### src/rtl/wb_timer_multi.sv
// Multi-channel Wishbone B4 timer: per-channel prescaler, compare/reload counter,
// one-shot or periodic mode, per-channel interrupt vector and a shared W1C status.
module wb_timer_multi #(
  parameter int NUM_CH          = 4,
  parameter int WIDTH           = 32,
  parameter int PRESCALER_WIDTH = 16
) (
  input  logic              i_clk,
  input  logic              i_rst,
  input  logic              i_wb_cyc,
  input  logic              i_wb_stb,
  input  logic              i_wb_we,
  input  logic [3:0]        i_wb_sel,
  input  logic [5:0]        i_wb_adr,
  input  logic [31:0]       i_wb_dat,
  output logic [31:0]       o_wb_dat,
  output logic              o_wb_ack,
  output logic              o_irq,
  output logic [NUM_CH-1:0] o_irq_vec
);
  localparam int         PW         = PRESCALER_WIDTH;
  localparam logic [5:0] STATUS_ADR = 6'h20;

  typedef enum logic [1:0] {
    REG_CTRL    = 2'd0,
    REG_COMPARE = 2'd1,
    REG_COUNTER = 2'd2,
    REG_RSVD    = 2'd3
  } reg_e;

  logic [NUM_CH-1:0] en;
  logic [NUM_CH-1:0] irq_en;
  logic [NUM_CH-1:0] oneshot;
  logic [PW-1:0]     prescaler [NUM_CH];
  logic [PW-1:0]     pcnt      [NUM_CH];
  logic [WIDTH-1:0]  compare   [NUM_CH];
  logic [WIDTH-1:0]  reload    [NUM_CH];
  logic [WIDTH-1:0]  counter   [NUM_CH];
  logic [NUM_CH-1:0] pending;
  logic [NUM_CH-1:0] match;

  logic              commit;
  logic              wr;
  logic              status_hit;
  reg_e              reg_sel;
  logic [NUM_CH-1:0] ch_hit;
  logic [NUM_CH-1:0] restart;
  logic [NUM_CH-1:0] tick;
  logic [NUM_CH-1:0] hit_cmp;
  logic [NUM_CH-1:0] clr_pend;
  logic [NUM_CH-1:0] clr_match;
  logic [31:0]       rdata;

  function automatic logic [31:0] merge_bytes(input logic [31:0] old,
                                              input logic [31:0] dat,
                                              input logic [3:0]  sel);
    logic [31:0] res;
    for (int b = 0; b < 4; b++) res[8*b +: 8] = sel[b] ? dat[8*b +: 8] : old[8*b +: 8];
    return res;
  endfunction

  // The ack flop doubles as the "already committed" flag, forcing a gap cycle.
  assign commit     = i_wb_cyc & i_wb_stb & ~o_wb_ack;
  assign wr         = commit & i_wb_we;
  assign status_hit = (i_wb_adr == STATUS_ADR);
  assign reg_sel    = reg_e'(i_wb_adr[1:0]);

  // NOTE: every signal written in an always_comb gets a default first, so no path leaves it unassigned and no latch is inferred.
  always_comb begin
    ch_hit    = '0;
    restart   = '0;
    tick      = '0;
    hit_cmp   = '0;
    clr_pend  = '0;
    clr_match = '0;
    for (int ch = 0; ch < NUM_CH; ch++) begin
      ch_hit[ch]    = ~i_wb_adr[5] & (i_wb_adr[4:2] == 3'(ch));
      restart[ch]   = wr & ch_hit[ch] & (reg_sel == REG_CTRL) & i_wb_sel[0] & i_wb_dat[3];
      // A restart write swallows that cycle's tick entirely.
      tick[ch]      = en[ch] & (pcnt[ch] >= prescaler[ch]) & ~restart[ch];
      hit_cmp[ch]   = tick[ch] & (counter[ch] == compare[ch]);
      clr_pend[ch]  = wr & status_hit & i_wb_sel[0] & i_wb_dat[ch];
      clr_match[ch] = wr & status_hit & i_wb_sel[1] & i_wb_dat[8+ch];
    end
  end

  always_comb begin
    rdata = '0;
    if (status_hit) begin
      rdata[NUM_CH-1:0]  = pending;
      rdata[8 +: NUM_CH] = match;
    end
    for (int ch = 0; ch < NUM_CH; ch++) begin
      if (ch_hit[ch]) begin
        case (reg_sel)
          REG_CTRL: begin
            rdata[31:16] = 16'(prescaler[ch]);
            rdata[2:0]   = {oneshot[ch], irq_en[ch], en[ch]};
          end
          REG_COMPARE: rdata = 32'(compare[ch]);
          REG_COUNTER: rdata = 32'(counter[ch]);
          default:     rdata = '0;
        endcase
      end
    end
  end

  always_ff @(posedge i_clk) begin
    if (i_rst) begin
      o_wb_ack <= 1'b0;
      o_wb_dat <= '0;
      en       <= '0;
      irq_en   <= '0;
      oneshot  <= '0;
      pending  <= '0;
      match    <= '0;
      // NOTE: the per-channel arrays are plain flops, not RAM, so every entry is reset explicitly.
      for (int ch = 0; ch < NUM_CH; ch++) begin
        prescaler[ch] <= '0;
        pcnt[ch]      <= '0;
        compare[ch]   <= '1;
        reload[ch]    <= '0;
        counter[ch]   <= '0;
      end
    end else begin
      o_wb_ack <= commit;
      o_wb_dat <= commit ? rdata : '0;
      // Set terms are ORed after the clear so a same-cycle match survives W1C.
      pending  <= (pending & ~clr_pend) | (hit_cmp & irq_en);
      match    <= (match & ~clr_match) | hit_cmp;

      for (int ch = 0; ch < NUM_CH; ch++) begin
        if (restart[ch]) begin
          counter[ch] <= reload[ch];
          pcnt[ch]    <= '0;
        end else if (!en[ch]) begin
          pcnt[ch] <= '0;
        end else if (tick[ch]) begin
          pcnt[ch] <= '0;
          if (hit_cmp[ch]) begin
            counter[ch] <= reload[ch];
            if (oneshot[ch]) en[ch] <= 1'b0;
          end else begin
            counter[ch] <= counter[ch] + WIDTH'(1);
          end
        end else begin
          pcnt[ch] <= pcnt[ch] + PW'(1);
        end

        // NOTE: this write follows the one-shot clear above; the later non-blocking assignment to en wins.
        if (wr && ch_hit[ch]) begin
          case (reg_sel)
            REG_CTRL: begin
              if (i_wb_sel[0]) begin
                en[ch]      <= i_wb_dat[0];
                irq_en[ch]  <= i_wb_dat[1];
                oneshot[ch] <= i_wb_dat[2];
              end
              prescaler[ch] <= PW'(merge_bytes({16'(prescaler[ch]), 16'h0}, i_wb_dat, i_wb_sel) >> 16);
            end
            REG_COMPARE: compare[ch] <= WIDTH'(merge_bytes(32'(compare[ch]), i_wb_dat, i_wb_sel));
            REG_COUNTER: reload[ch]  <= WIDTH'(merge_bytes(32'(reload[ch]), i_wb_dat, i_wb_sel));
            default: ;
          endcase
        end
      end
    end
  end

  assign o_irq_vec = pending;
  assign o_irq     = |pending;

endmodule
### config.mk
export PLATFORM = ihp-sg13g2
export DESIGN_NAME = wb_timer_multi
export DESIGN_NICKNAME = d
export VERILOG_FILES = /design/src/rtl/wb_timer_multi.sv
export SDC_FILE = /design/constraint.sdc
export NUM_CORES = 1
export LEC_CHECK = 0
export ABC_AREA = 1
export BUFFER_PORTS_ARGS = -buffer_cell sg13g2_buf_4
export CAP_MARGIN = 20
export CORE_ASPECT_RATIO = 2
export CORE_MARGIN = 17
export CORE_UTILIZATION = 45
export CTS_BUF_LIST = sg13g2_buf_8 sg13g2_buf_16
export CTS_CLUSTER_DIAMETER = 30
export DETAILED_ROUTE_END_ITERATION = 16
export PLACE_DENSITY = 0.6
export SKIP_LAST_GASP = 1
export SYNTH_ARGS = -nofsm -noshare
export SYNTH_HDL_FRONTEND = slang
export SYNTH_SLANG_ARGS = --single-unit
### constraint.sdc
create_clock -name i_clk -period 3.4 [get_ports i_clk]
set_clock_uncertainty 0.05 [all_clocks]
set_input_delay 0.34 -clock i_clk [delete_from_list [all_inputs] [get_ports i_clk]]
set_output_delay 0.34 -clock i_clk [all_outputs]
set_load 0.03 [all_outputs]
* Word level (Yosys, flattened, before mapping)
Memories as Yosys holds them, arrays and structs flattened. Index checks and enable logic that the tools add are counted.
Storage, ports and cells: bits in registers 53, latch bits 0, bits in writable memories 512, ROM bits 0, bits of input ports 47, output and inout bits 38, word-level logic and storage cells 439, memories 5
Cells by class: add/subtract/negate cells 8, multipliers 0, div/mod/pow operators 0, order comparisons 4, equality and inequality tests 10, shift operators 0, multiplexer cells 287, bitwise operators 100, reductions and logical operators 12
Memories:
- compare | depth 4, bits a word 32, rd ports 4, clocked after memory_dff 0, wr ports 4, line 36 | logic [WIDTH-1:0] compare [NUM_CH];
- counter | depth 4, bits a word 32, rd ports 4, clocked after memory_dff 0, wr ports 4, line 38 | logic [WIDTH-1:0] counter [NUM_CH];
- reload | depth 4, bits a word 32, rd ports 4, clocked after memory_dff 0, wr ports 4, line 37 | logic [WIDTH-1:0] reload [NUM_CH];
- pcnt | depth 4, bits a word 16, rd ports 4, clocked after memory_dff 0, wr ports 4, line 35 | logic [PW-1:0] pcnt [NUM_CH];
- prescaler | depth 4, bits a word 16, rd ports 4, clocked after memory_dff 0, wr ports 4, line 34 | logic [PW-1:0] prescaler [NUM_CH];
Operators by type and width (count):
- 32-bit 2-to-1 mux | 24
- 16-bit 2-to-1 mux | 20
- 8-bit 2-to-1 mux | 40
- 16-bit case mux with 3 select lines | 4
- 1-bit 2-to-1 mux | 189
- 13-bit case mux with 3 select lines | 4
- 32-bit by 1-bit adder with 32-bit output, second input constant | 4
- 32-bit equality test | 4
- 16-bit by 1-bit adder with 16-bit output, second input constant | 4
- 16-bit >= comparator | 4
- 1-bit bitwise AND | 46
- 1-bit bitwise OR | 40
- 3-bit case mux with 3 select lines | 4
- 4-bit bitwise AND | 3
- 3-bit AND reduction | 4
- 4-bit 2-to-1 mux | 2
- 4-bit inverter | 2
- 4-bit bitwise OR | 2
- 1-bit inverter | 7
- 3-bit by 2-bit equality test with 1-bit output, second input constant | 2
- 6-bit equality test, second input constant | 1
- 1-bit logical AND | 4
- 4-bit OR reduction | 1
- 3-bit by 1-bit equality test with 1-bit output, second input constant | 1
- other kinds (5) | 5

* Depth between registers and ports, before layout
Gate-level depths: netlist of run 1.
depth after elaboration 18, gate-level depth with buffers 26, mapped depth without buffers 23

* Least setup slack after synthesis of run 1
Ideal clock, no wire load.
path type reg2reg, start memory counter[1][1], end memory counter[1][31], setup time 0.118 ns, data arrival time 2.361 ns, data required time 3.232 ns, slack 0.871 ns, stages on the path, launching flop included 24, path buffers 6, clock period less this slack 2.529 ns, cells stage by stage dfrbpq_1 buf_16 nand2_2 nor3_2 nand4_1 buf_4 nor3_2 nand4_1 buf_4 nor3_2 nand4_1 buf_4 nor3_2 nand4_1 buf_4 nor3_2 nand4_1 buf_4 nor3_2 nand2_2 nand2_2 nand3_1 nand2_2 nand2_2
RTL lines (line):
- start: declaration | 38

==> flow_summary.toml, run 1 <==
[routing]
wl_per_cell_um = 30.9
firstDrtPassIters = 6
drcViolationCount = 0
vias = 29500
drt-total-wl_mm = 150
ant_nets = 0
vias_per_cell = 6.08
drt_iter0_drc = 2783

[clock_tree]
clockRootBuffer = "buf_16"
cts_tree = "built"
cts_buffer_depth = 4
cts_resized = 0
htreeDepth = 5
cts_sinks = 565
clkLatencyLatePin_ns = 0.40
clkSlewWorstSetupHoldPaths_ns = 0.02
cts_buffers = 168

[floorplanning]
tap_cells = 0
rows = 133
io-pin-count = 85
core_um2 = 127000
die-width_um = 287
initial_core_util_pct = 45.3
die_h_um = 539
die_area_um2 = 154000

[pwr]
p_leak_nw = 3910
p_per_area_nw_per_um2 = 296
ir_drop_mv = 12.8

[synthesis]
synth_top_area_share_pct = 48.2
ys_types = 33
synth_common_cells = "732 x o21ai_1, 565 x dfrbpq_1, 546 x inv_1"
synth_area_leaders = "dfrbpq_1 48%, o21ai_1 12%, nand2_1 6.6%"
syn_inst = 4030
synth_largest_area_cell = "dfrbpq_1"
post-synth-top-count-cell = "o21ai_1"
synth_flop_cell = "dfrbpq_1"
syn_avg_cell_area_um2 = 14.2
synth_area_um2 = 57400
ys_ff_latch = 565
yosysWarnings = 1
ys_seq_area_share_pct = 48.2

[worst_setup_path]
cp.required_ns = 3.62
critPathKind = "flop to flop"
cp_max_fo = 5
cp.arrival_ns = 3.26
critPathCaptureType = "flop"
critPathLaunchType = "flop"

[cells_and_area]
diodes = 0
drive_gt1_share_pct = 7.88
final.fill_count = 7209
areaGrowthSynthToFinish_pct = 22.6
fin_cells = 4850
nets = 4812

[grt]
overflow = 0
grt_usage_pct = 12.5
antenna_found_initial = 0
grt_max_degree = 17
grt_pass1_wl_mm = 214
grt_pass1_vias = 27400

[sta]
drv_slew = 0
fmax_ghz = 0.329
period_needed_ns = 3.04
rsz0062_at_grt = "no"
setup-violations-final = 0
final.setup.tns_ns = 0
tightest_slew_ns = 0.565
final-hold-violation-count = 0
drv_fanout = 1
period_share_pct = 89.3
relSlewSlack_pct = 77.5

[placement]
post-place-cells = 4582
routabilityCongestion = 0.529
numPortBuffers = 84
dp_hpwl_mm = 122

[run_status]
violations = "fanout limit"
status = "complete, but fails checks"

[min_path]
min_path_type = "input port to flop"

[run]
cap_viol_max_count = 0
[per-layer routing]
layer	part of all wire [%]	wire [µm]	track usage, %
Metal2	52	78500	33.7
Metal4	10	15600	1.62
Metal5	0.079	118	0
Metal3	37	55900	16.6
[worst max-delay path, cell delays in order (launching register included)]
cell and delay [ns]:
dfrbpq_1 0.24, nand2_2 0.10, nor3_2 0.15, nand4_1 0.15
buf_4 0.12, nor3_2 0.13, nand4_1 0.27, nor3_2 0.19
nand4_1 0.24, nor3_2 0.18, nand4_1 0.23, nor3_2 0.18
nand4_1 0.14, buf_2 0.12, nor3_2 0.15, nand2_2 0.08
nand2_2 0.03, nand3_1 0.08, nand2_2 0.05, nand2_2 0.04
[cells by family (layout without fill, tap and decap cells)]
logic type      after synthesis  count (layout)  synth area share (%)
compound gates             1063            1063                  17.4
xor+xnor                    163             163                  4.12
buf+inv                     953            1209                  11.6
flops                       565             565                  48.2
other cells                   1             565                0.0126
simple gates               1285            1285                  18.7
[what timing repair did]
item	in CTS	in global routing
hold endpoints to repair	2	0
setup buffers	0	10
hold buffers	3	0
endpoints found under the setup margin	0	11
[report_power, final]
part | switching, mW | internal, mW
clock | 2.99 | 8.10
combinational | 0.483 | 0.150
sequential | 0.0701 | 9.04
[path summary, 6_finish.rpt]
path                                                   from                      endpoint  slack, ns  cells after the start
worst max-delay path            counter[1][0]$_SDFFCE_PN0P_  counter[1][31]$_SDFFCE_PN0P_       0.36                     19
worst min-delay path                           i_wb_dat[16]   reload[3][16]$_SDFFCE_PN0P_       0.11                      3
worst max register to register  counter[1][0]$_SDFFCE_PN0P_  counter[1][31]$_SDFFCE_PN0P_       0.36                     19
worst min register to register        pcnt[3][0]$_SDFF_PN0_         pcnt[3][0]$_SDFF_PN0_       0.24                      1
[per-stage QoR]
step	setup WS (ns)	utilization [%]	hold slack [ns]	total power, mW	instance area [µm²]
after CTS	0.178	55.5	0.000908	20.8	70300
after global routing	0.0190	55.6	0.0142	21.2	70400
final	0.362	55.6	0.107	20.8	70400
after global placement	0.353	48.4	0.230	9.78	61300
after detailed placement	0.243	48.4	0.230	9.78	61300
after floorplan	0.871	-	0.209	9.50	61500
[cell usage in the layout (no fill, tap or decap), drive strengths merged, types with 3 or more instances in the layout]
cell type    netlist  final
a21oi            171    171
or2                3      3
nand3b            11     11
and2              18     18
a221oi             9      9
nor4              20     20
nor2             201    201
tiehi              1    565
nand2b            39     39
nor2b             32     32
nand4             46     46
buf              397    593
nor3              97     97
dlygate4sd3        0      3
nand2            537    537
a22oi            151    151
nand3            279    279
dfrbpq           565    565
inv              556    613
xor2              38     38
o21ai            732    732
xnor2            125    125
[final cells by class]
type	instances	area, µm²	area share [%]
Sequential cell	565	27700	39.3
Multi-Input combinational cell	2511	23100	32.8
Clock buffer	198	8550	12.1
Tie cell	565	4100	5.82
Timing Repair Buffer	398	3560	5.06
Inverter	556	3040	4.32
Clock inverter	57	396	0.562
[registers in the layout, indices dropped and copies added (netlist names)]
name	flops
compare	128
match	4
o_wb_ack	1
en	4
irq_en	4
oneshot	4
pcnt	64
reload	128
prescaler	64
o_wb_dat	32
o_irq_vec	4
counter	128
(Power assumes the default switching activity.)
==> run 2, diff against run 1 <==
==> constraint.sdc (replaced) <==
create_clock -name i_clk -period 3.3 [get_ports i_clk]
set_clock_uncertainty 0.05 [all_clocks]
set_input_delay 0.33 -clock i_clk [delete_from_list [all_inputs] [get_ports i_clk]]
set_output_delay 0.33 -clock i_clk [all_outputs]
set_load 0.03 [all_outputs]
==> run 2 against run 1 <==
Net effect: the run still ends with fanout limit unresolved; cell count grew 0.16%; worst hold slack lost 0.019 ns; power grew 5.2%; core utilization grew 0.29 points; maximum frequency grew 1.2%; register-to-register slack lost 0.06 ns; largest cell class unchanged; highest routed layer unchanged.
==> flow_summary.toml, run 2 (same netlist as run 1, synthesis figures left out) <==
[cells_and_area]
diodes = 0
layout_common_cells = "732 x o21ai_1, 567 x inv_1, 565 x dfrbpq_1, 565 x tiehi, 523 x nand2_1"
drive_gt1_share_pct = 7.88
final_common_cell = "o21ai_1"
final_area_um2 = 70800
final.fill_count = 7168
nets = 4814
top_regs = "compare (128), counter (128), reload (128)"
areaGrowthSynthToFinish_pct = 23.3

[pwr]
netSwitchingFraction_pct = 17.0
p_int_mw = 18.2
p_per_area_nw_per_um2 = 310
sequentialPowerShare_pct = 42.8
p_comb_share_pct = 3.0
ir_drop_mv = 7.91
p_leak_nw = 3890
p_switching_mw = 3.73
p_clk_share_pct = 54.2

[worst_setup_path]
critPathLaunchType = "flop"
max_stage_delay_ns = 0.28
critPathCaptureType = "flop"
cp_max_fo = 5
cp.arrival_ns = 3.24
cp.required_ns = 3.54
path_cells = "nand2_2 > nor3_2 > nand4_1 > nor3_2 > nand4_1 > nor3_2 > nand4_1 > nor3_2 > nand4_1 > nor3_2 > nand4_1 > buf_4 > nor3_2 > nand2_1 > nand2_1 > nand3_1 > nand2_1 > nand2_2"
cp_common_cell = "nor3_2"
critPathSlowestCell = "nand4_1"
critPathBufInv = 1
path_delay_family = "simple AND/OR/NAND/NOR gates"
critPathKind = "flop to flop"

[sta]
drv_fanout = 1
fmax_ghz = 0.333
rsz0062_at_grt = "no"
layout_setup_ws_ns = 0.297
final.setup.tns_ns = 0
relSlewSlack_pct = 78.8
tightest_slew_ns = 0.531
period_needed_ns = 3.00
drv_slew = 0
final-hold-violation-count = 0
period_share_pct = 91.0
setup-violations-final = 0

[clock_tree]
htreeDepth = 5
cts_buffers = 167
cts_sinks = 565
cts_buffer_depth = 4
cts_tree = "built"
clkLatencyLatePin_ns = 0.41
clockRootBuffer = "buf_16"
clkSlewWorstSetupHoldPaths_ns = 0.02

[run_status]
violations = "fanout limit"
status = "complete, but fails checks"

[routing]
drt-total-wl_mm = 152
firstDrtPassIters = 5
vias_per_cell = 6.06
ant_nets = 0
vias = 29400
drt_iter0_drc = 2372
drcViolationCount = 0
wl_per_cell_um = 31.2

[placement]
numPortBuffers = 84
dp_slack_ns = 0.236
dp_hpwl_mm = 123
routabilityCongestion = 0.525
place_area_um2 = 61400

[grt]
grt_max_degree = 17
grt_pass1_wl_mm = 217
antenna_found_initial = 0
grt_usage_pct = 12.7
overflow = 0
grt_pass1_vias = 27600

[floorplanning]
io-pin-count = 85
tap_cells = 0
die_area_um2 = 154000
initial_core_util_pct = 45.3
die-width_um = 287
core_um2 = 127000
rows = 133
die_h_um = 539

[min_path]
min_path_type = "input port to flop"

[run]
cap_viol_max_count = 0
[run 2: cell count changes in the layout (fill, tap and decap cells not counted), sizes merged]
cell / previous run / this run
inv: 613 / 611
buf: 593 / 605
dlygate4sd3: 3 / 1
[run 2: path summary, 6_finish.rpt]
kind / cells after the start / start / slack [ns] / end
setup / recovery: 18 / counter[0][1]$_SDFFCE_PN0P_ / 0.30 / counter[0][31]$_SDFFCE_PN0P_
hold / removal: 3 / i_wb_stb / 0.09 / o_wb_ack$_SDFF_PP0_
setup reg to reg: 18 / counter[0][1]$_SDFFCE_PN0P_ / 0.30 / counter[0][31]$_SDFFCE_PN0P_
hold reg to reg: 1 / pcnt[0][0]$_SDFF_PN0_ / 0.23 / pcnt[0][0]$_SDFF_PN0_
[run 2: per-stage QoR]
step | hold WS (ns) | util (%) | std cells | total power [mW]
2_1_floorplan | 0.209 | - | 4594 | 9.79
3_3_place_gp | 0.228 | 48.5 | 4594 | 10.1
3_5_place_dp | 0.230 | 48.5 | 4594 | 10.1
4_1_cts | 0.0157 | 55.8 | 4855 | 21.9
5_1_grt | 0.00221 | 55.9 | 4858 | 22.3
6_report | 0.0872 | 55.9 | 4858 | 21.9
[run 2: final cells by class]
type                            instances  area, µm²  share of cell area, %
Clock inverter                         55        415                  0.587
Inverter                              556       3040                   4.30
Timing Repair Buffer                  401       3550                   5.02
Multi-Input combinational cell       2511      23100                   32.6
Sequential cell                       565      27700                   39.1
Tie cell                              565       4100                   5.79
Clock buffer                          205       8910                   12.6
[run 2: power by group through the flow]
stage	Combinational, mW	Clock (mW)	Sequential, mW
global placement	0.633	0	9.45
global route	0.720	12.2	9.39
floorplan	0.366	0	9.42
finish	0.655	11.9	9.39
CTS	0.638	11.9	9.38
detailed placement	0.633	0	9.45
[run 2: routing by layer]
metal | up-vias | global-route usage, % | share of wire [%] | wire length [µm]
Metal1 | 14700 | - | - | -
Metal2 | 13400 | 34.0 | 52 | 78500
Metal3 | 1393 | 16.8 | 37 | 56000
Metal4 | 17 | 1.99 | 11 | 17100
Metal5 | - | 0 | 0.078 | 119
[run 2: what timing repair did]
item	CTS	global route
setup buffers	0	3
hold buffers	1	0
gates resized for setup	0	0
setup endpoints to repair	0	6
hold endpoints to repair	2	0
[run 2: worst register-to-register path: cells and delay by family (launching register included)]
| kind | cells | stage delay [ns] |
|---|---|---|
| flops | 1 | 0.25 |
| simple gates | 17 | 2.47 |
| buf+inv | 1 | 0.11 |
==> run 3, diff against run 2 <==
--- a/config.mk
+++ b/config.mk
@@ -15,6 +15,7 @@
 export CTS_CLUSTER_DIAMETER = 30
 export DETAILED_ROUTE_END_ITERATION = 16
 export PLACE_DENSITY = 0.6
+export RECOVER_POWER = 25
 export SKIP_LAST_GASP = 1
 export SYNTH_ARGS = -nofsm -noshare
 export SYNTH_HDL_FRONTEND = slang
==> run 3 against run 2 <==
Net effect: the run still ends with fanout limit unresolved; maximum frequency down 0.46%; highest routed layer unchanged; sequential power about the same; sequential cell count unchanged.
==> flow_summary.toml, run 3 (same netlist as run 1, synthesis figures left out) <==
[run_status]
status = "complete, but fails checks"
violations = "fanout limit"

[routing]
drcViolationCount = 0
vias = 29500
ant_nets = 0
drt_iter0_drc = 2406
drt-total-wl_mm = 152
firstDrtPassIters = 5
wl_per_cell_um = 31.2
vias_per_cell = 6.07

[placement]
routabilityCongestion = 0.525
numPortBuffers = 84
dp_hpwl_mm = 123
place_area_um2 = 61400

[sta]
setup-violations-final = 0
tightest_slew_ns = 0.545
period_share_pct = 91.4
final-hold-violation-count = 0
period_needed_ns = 3.02
drv_fanout = 1
final.setup.tns_ns = 0
rsz0062_at_grt = "no"
fmax_ghz = 0.332
drv_slew = 0
relSlewSlack_pct = 78.3

[cells_and_area]
areaGrowthSynthToFinish_pct = 22.8
drive_gt1_share_pct = 7.06
final_common_cell = "o21ai_1"
top_regs = "compare (128), counter (128), reload (128)"
final_area_um2 = 70500
layout_common_cells = "732 x o21ai_1, 567 x inv_1, 565 x dfrbpq_1, 565 x tiehi, 523 x nand2_1"
diodes = 0
nets = 4814

[worst_setup_path]
cp.arrival_ns = 3.25
cp_max_fo = 5
critPathKind = "flop to flop"
critPathCaptureType = "flop"
critPathLaunchType = "flop"
cp.required_ns = 3.54

[floorplanning]
core_um2 = 127000
rows = 133
die_area_um2 = 154000
die_h_um = 539
io-pin-count = 85
die-width_um = 287
initial_core_util_pct = 45.3
tap_cells = 0

[min_path]
min_path_type = "input port to flop"

[grt]
grt_pass1_wl_mm = 217
antenna_found_initial = 0
grt_max_degree = 17
grt_pass1_vias = 27600
grt_usage_pct = 12.7
overflow = 0

[pwr]
ir_drop_mv = 7.80
p_per_area_nw_per_um2 = 311
p_leak_nw = 3900

[clock_tree]
cts_resized = 0
clockRootBuffer = "buf_16"
clkLatencyLatePin_ns = 0.41
cts_buffer_depth = 4
cts_sinks = 565
cts_tree = "built"
htreeDepth = 5
cts_buffers = 167
clkSlewWorstSetupHoldPaths_ns = 0.02

[run]
cap_viol_max_count = 0
## run 3: cell type report
cell class	count	area, µm²
tie	565	4100
clock buffer	205	8910
timing repair buffer	401	3260
sequential	565	27700
clock inverter	55	415
fill	7195	56200
multi-input combinational	2511	23100
inverter	556	3040
## run 3: worst max-delay path: stages, from the launching register on
cell and delay [ns]:
dfrbpq_1 0.25, nand2_2 0.11, nor3_2 0.15, nand4_1 0.26, nor3_2 0.19, nand4_1 0.28, nor3_2 0.19, nand4_1 0.23
nor3_2 0.18, nand4_1 0.17, nor3_2 0.17, nand4_1 0.15, buf_4 0.12, nor3_2 0.11, nand2_1 0.07, nand2_1 0.04
nand3_1 0.07, nand2_1 0.06, nand2_2 0.04
## run 3: routing by layer
| layer | routed length [µm] | global-route usage, % |
|---|---|---|
| Metal2 | 78600 | 34.0 |
| Metal3 | 56200 | 16.8 |
| Metal4 | 16700 | 1.99 |
| Metal5 | 36 | 0 |
## run 3: path summary, 6_finish.rpt
kind | from | endpoint | slack (ns) | cells after the start
max | counter[0][1]$_SDFFCE_PN0P_ | counter[0][31]$_SDFFCE_PN0P_ | 0.28 | 18
min | i_wb_stb | o_wb_ack$_SDFF_PP0_ | 0.09 | 3
max reg2reg | counter[0][1]$_SDFFCE_PN0P_ | counter[0][31]$_SDFFCE_PN0P_ | 0.28 | 18
min reg2reg | pcnt[0][0]$_SDFF_PN0_ | pcnt[0][0]$_SDFF_PN0_ | 0.23 | 1
## run 3: stage by stage
stage                     total power, mW  util [%]  std cells  setup slack, ns  hold WS, ns
after floorplan                      9.79         -       4594            0.771        0.209
after global placement               10.1      48.5       4594            0.364        0.228
after detailed placement             10.1      48.5       4594            0.236        0.230
after CTS                            21.9      55.8       4855            0.223       0.0157
after global routing                 22.3      55.6       4858           0.0102      0.00221
final                                21.9      55.6       4858            0.284       0.0856
## run 3: where the power goes
part	internal (mW)	total, mW	switching [mW]
clock	8.71	11.9	3.15
combinational	0.151	0.651	0.500
sequential	9.31	9.38	0.0723
## run 3: what timing repair did
action,in CTS,in global routing
hold buffers,1,0
hold endpoints to repair,2,0
setup endpoints to repair,0,6
setup buffers,0,3
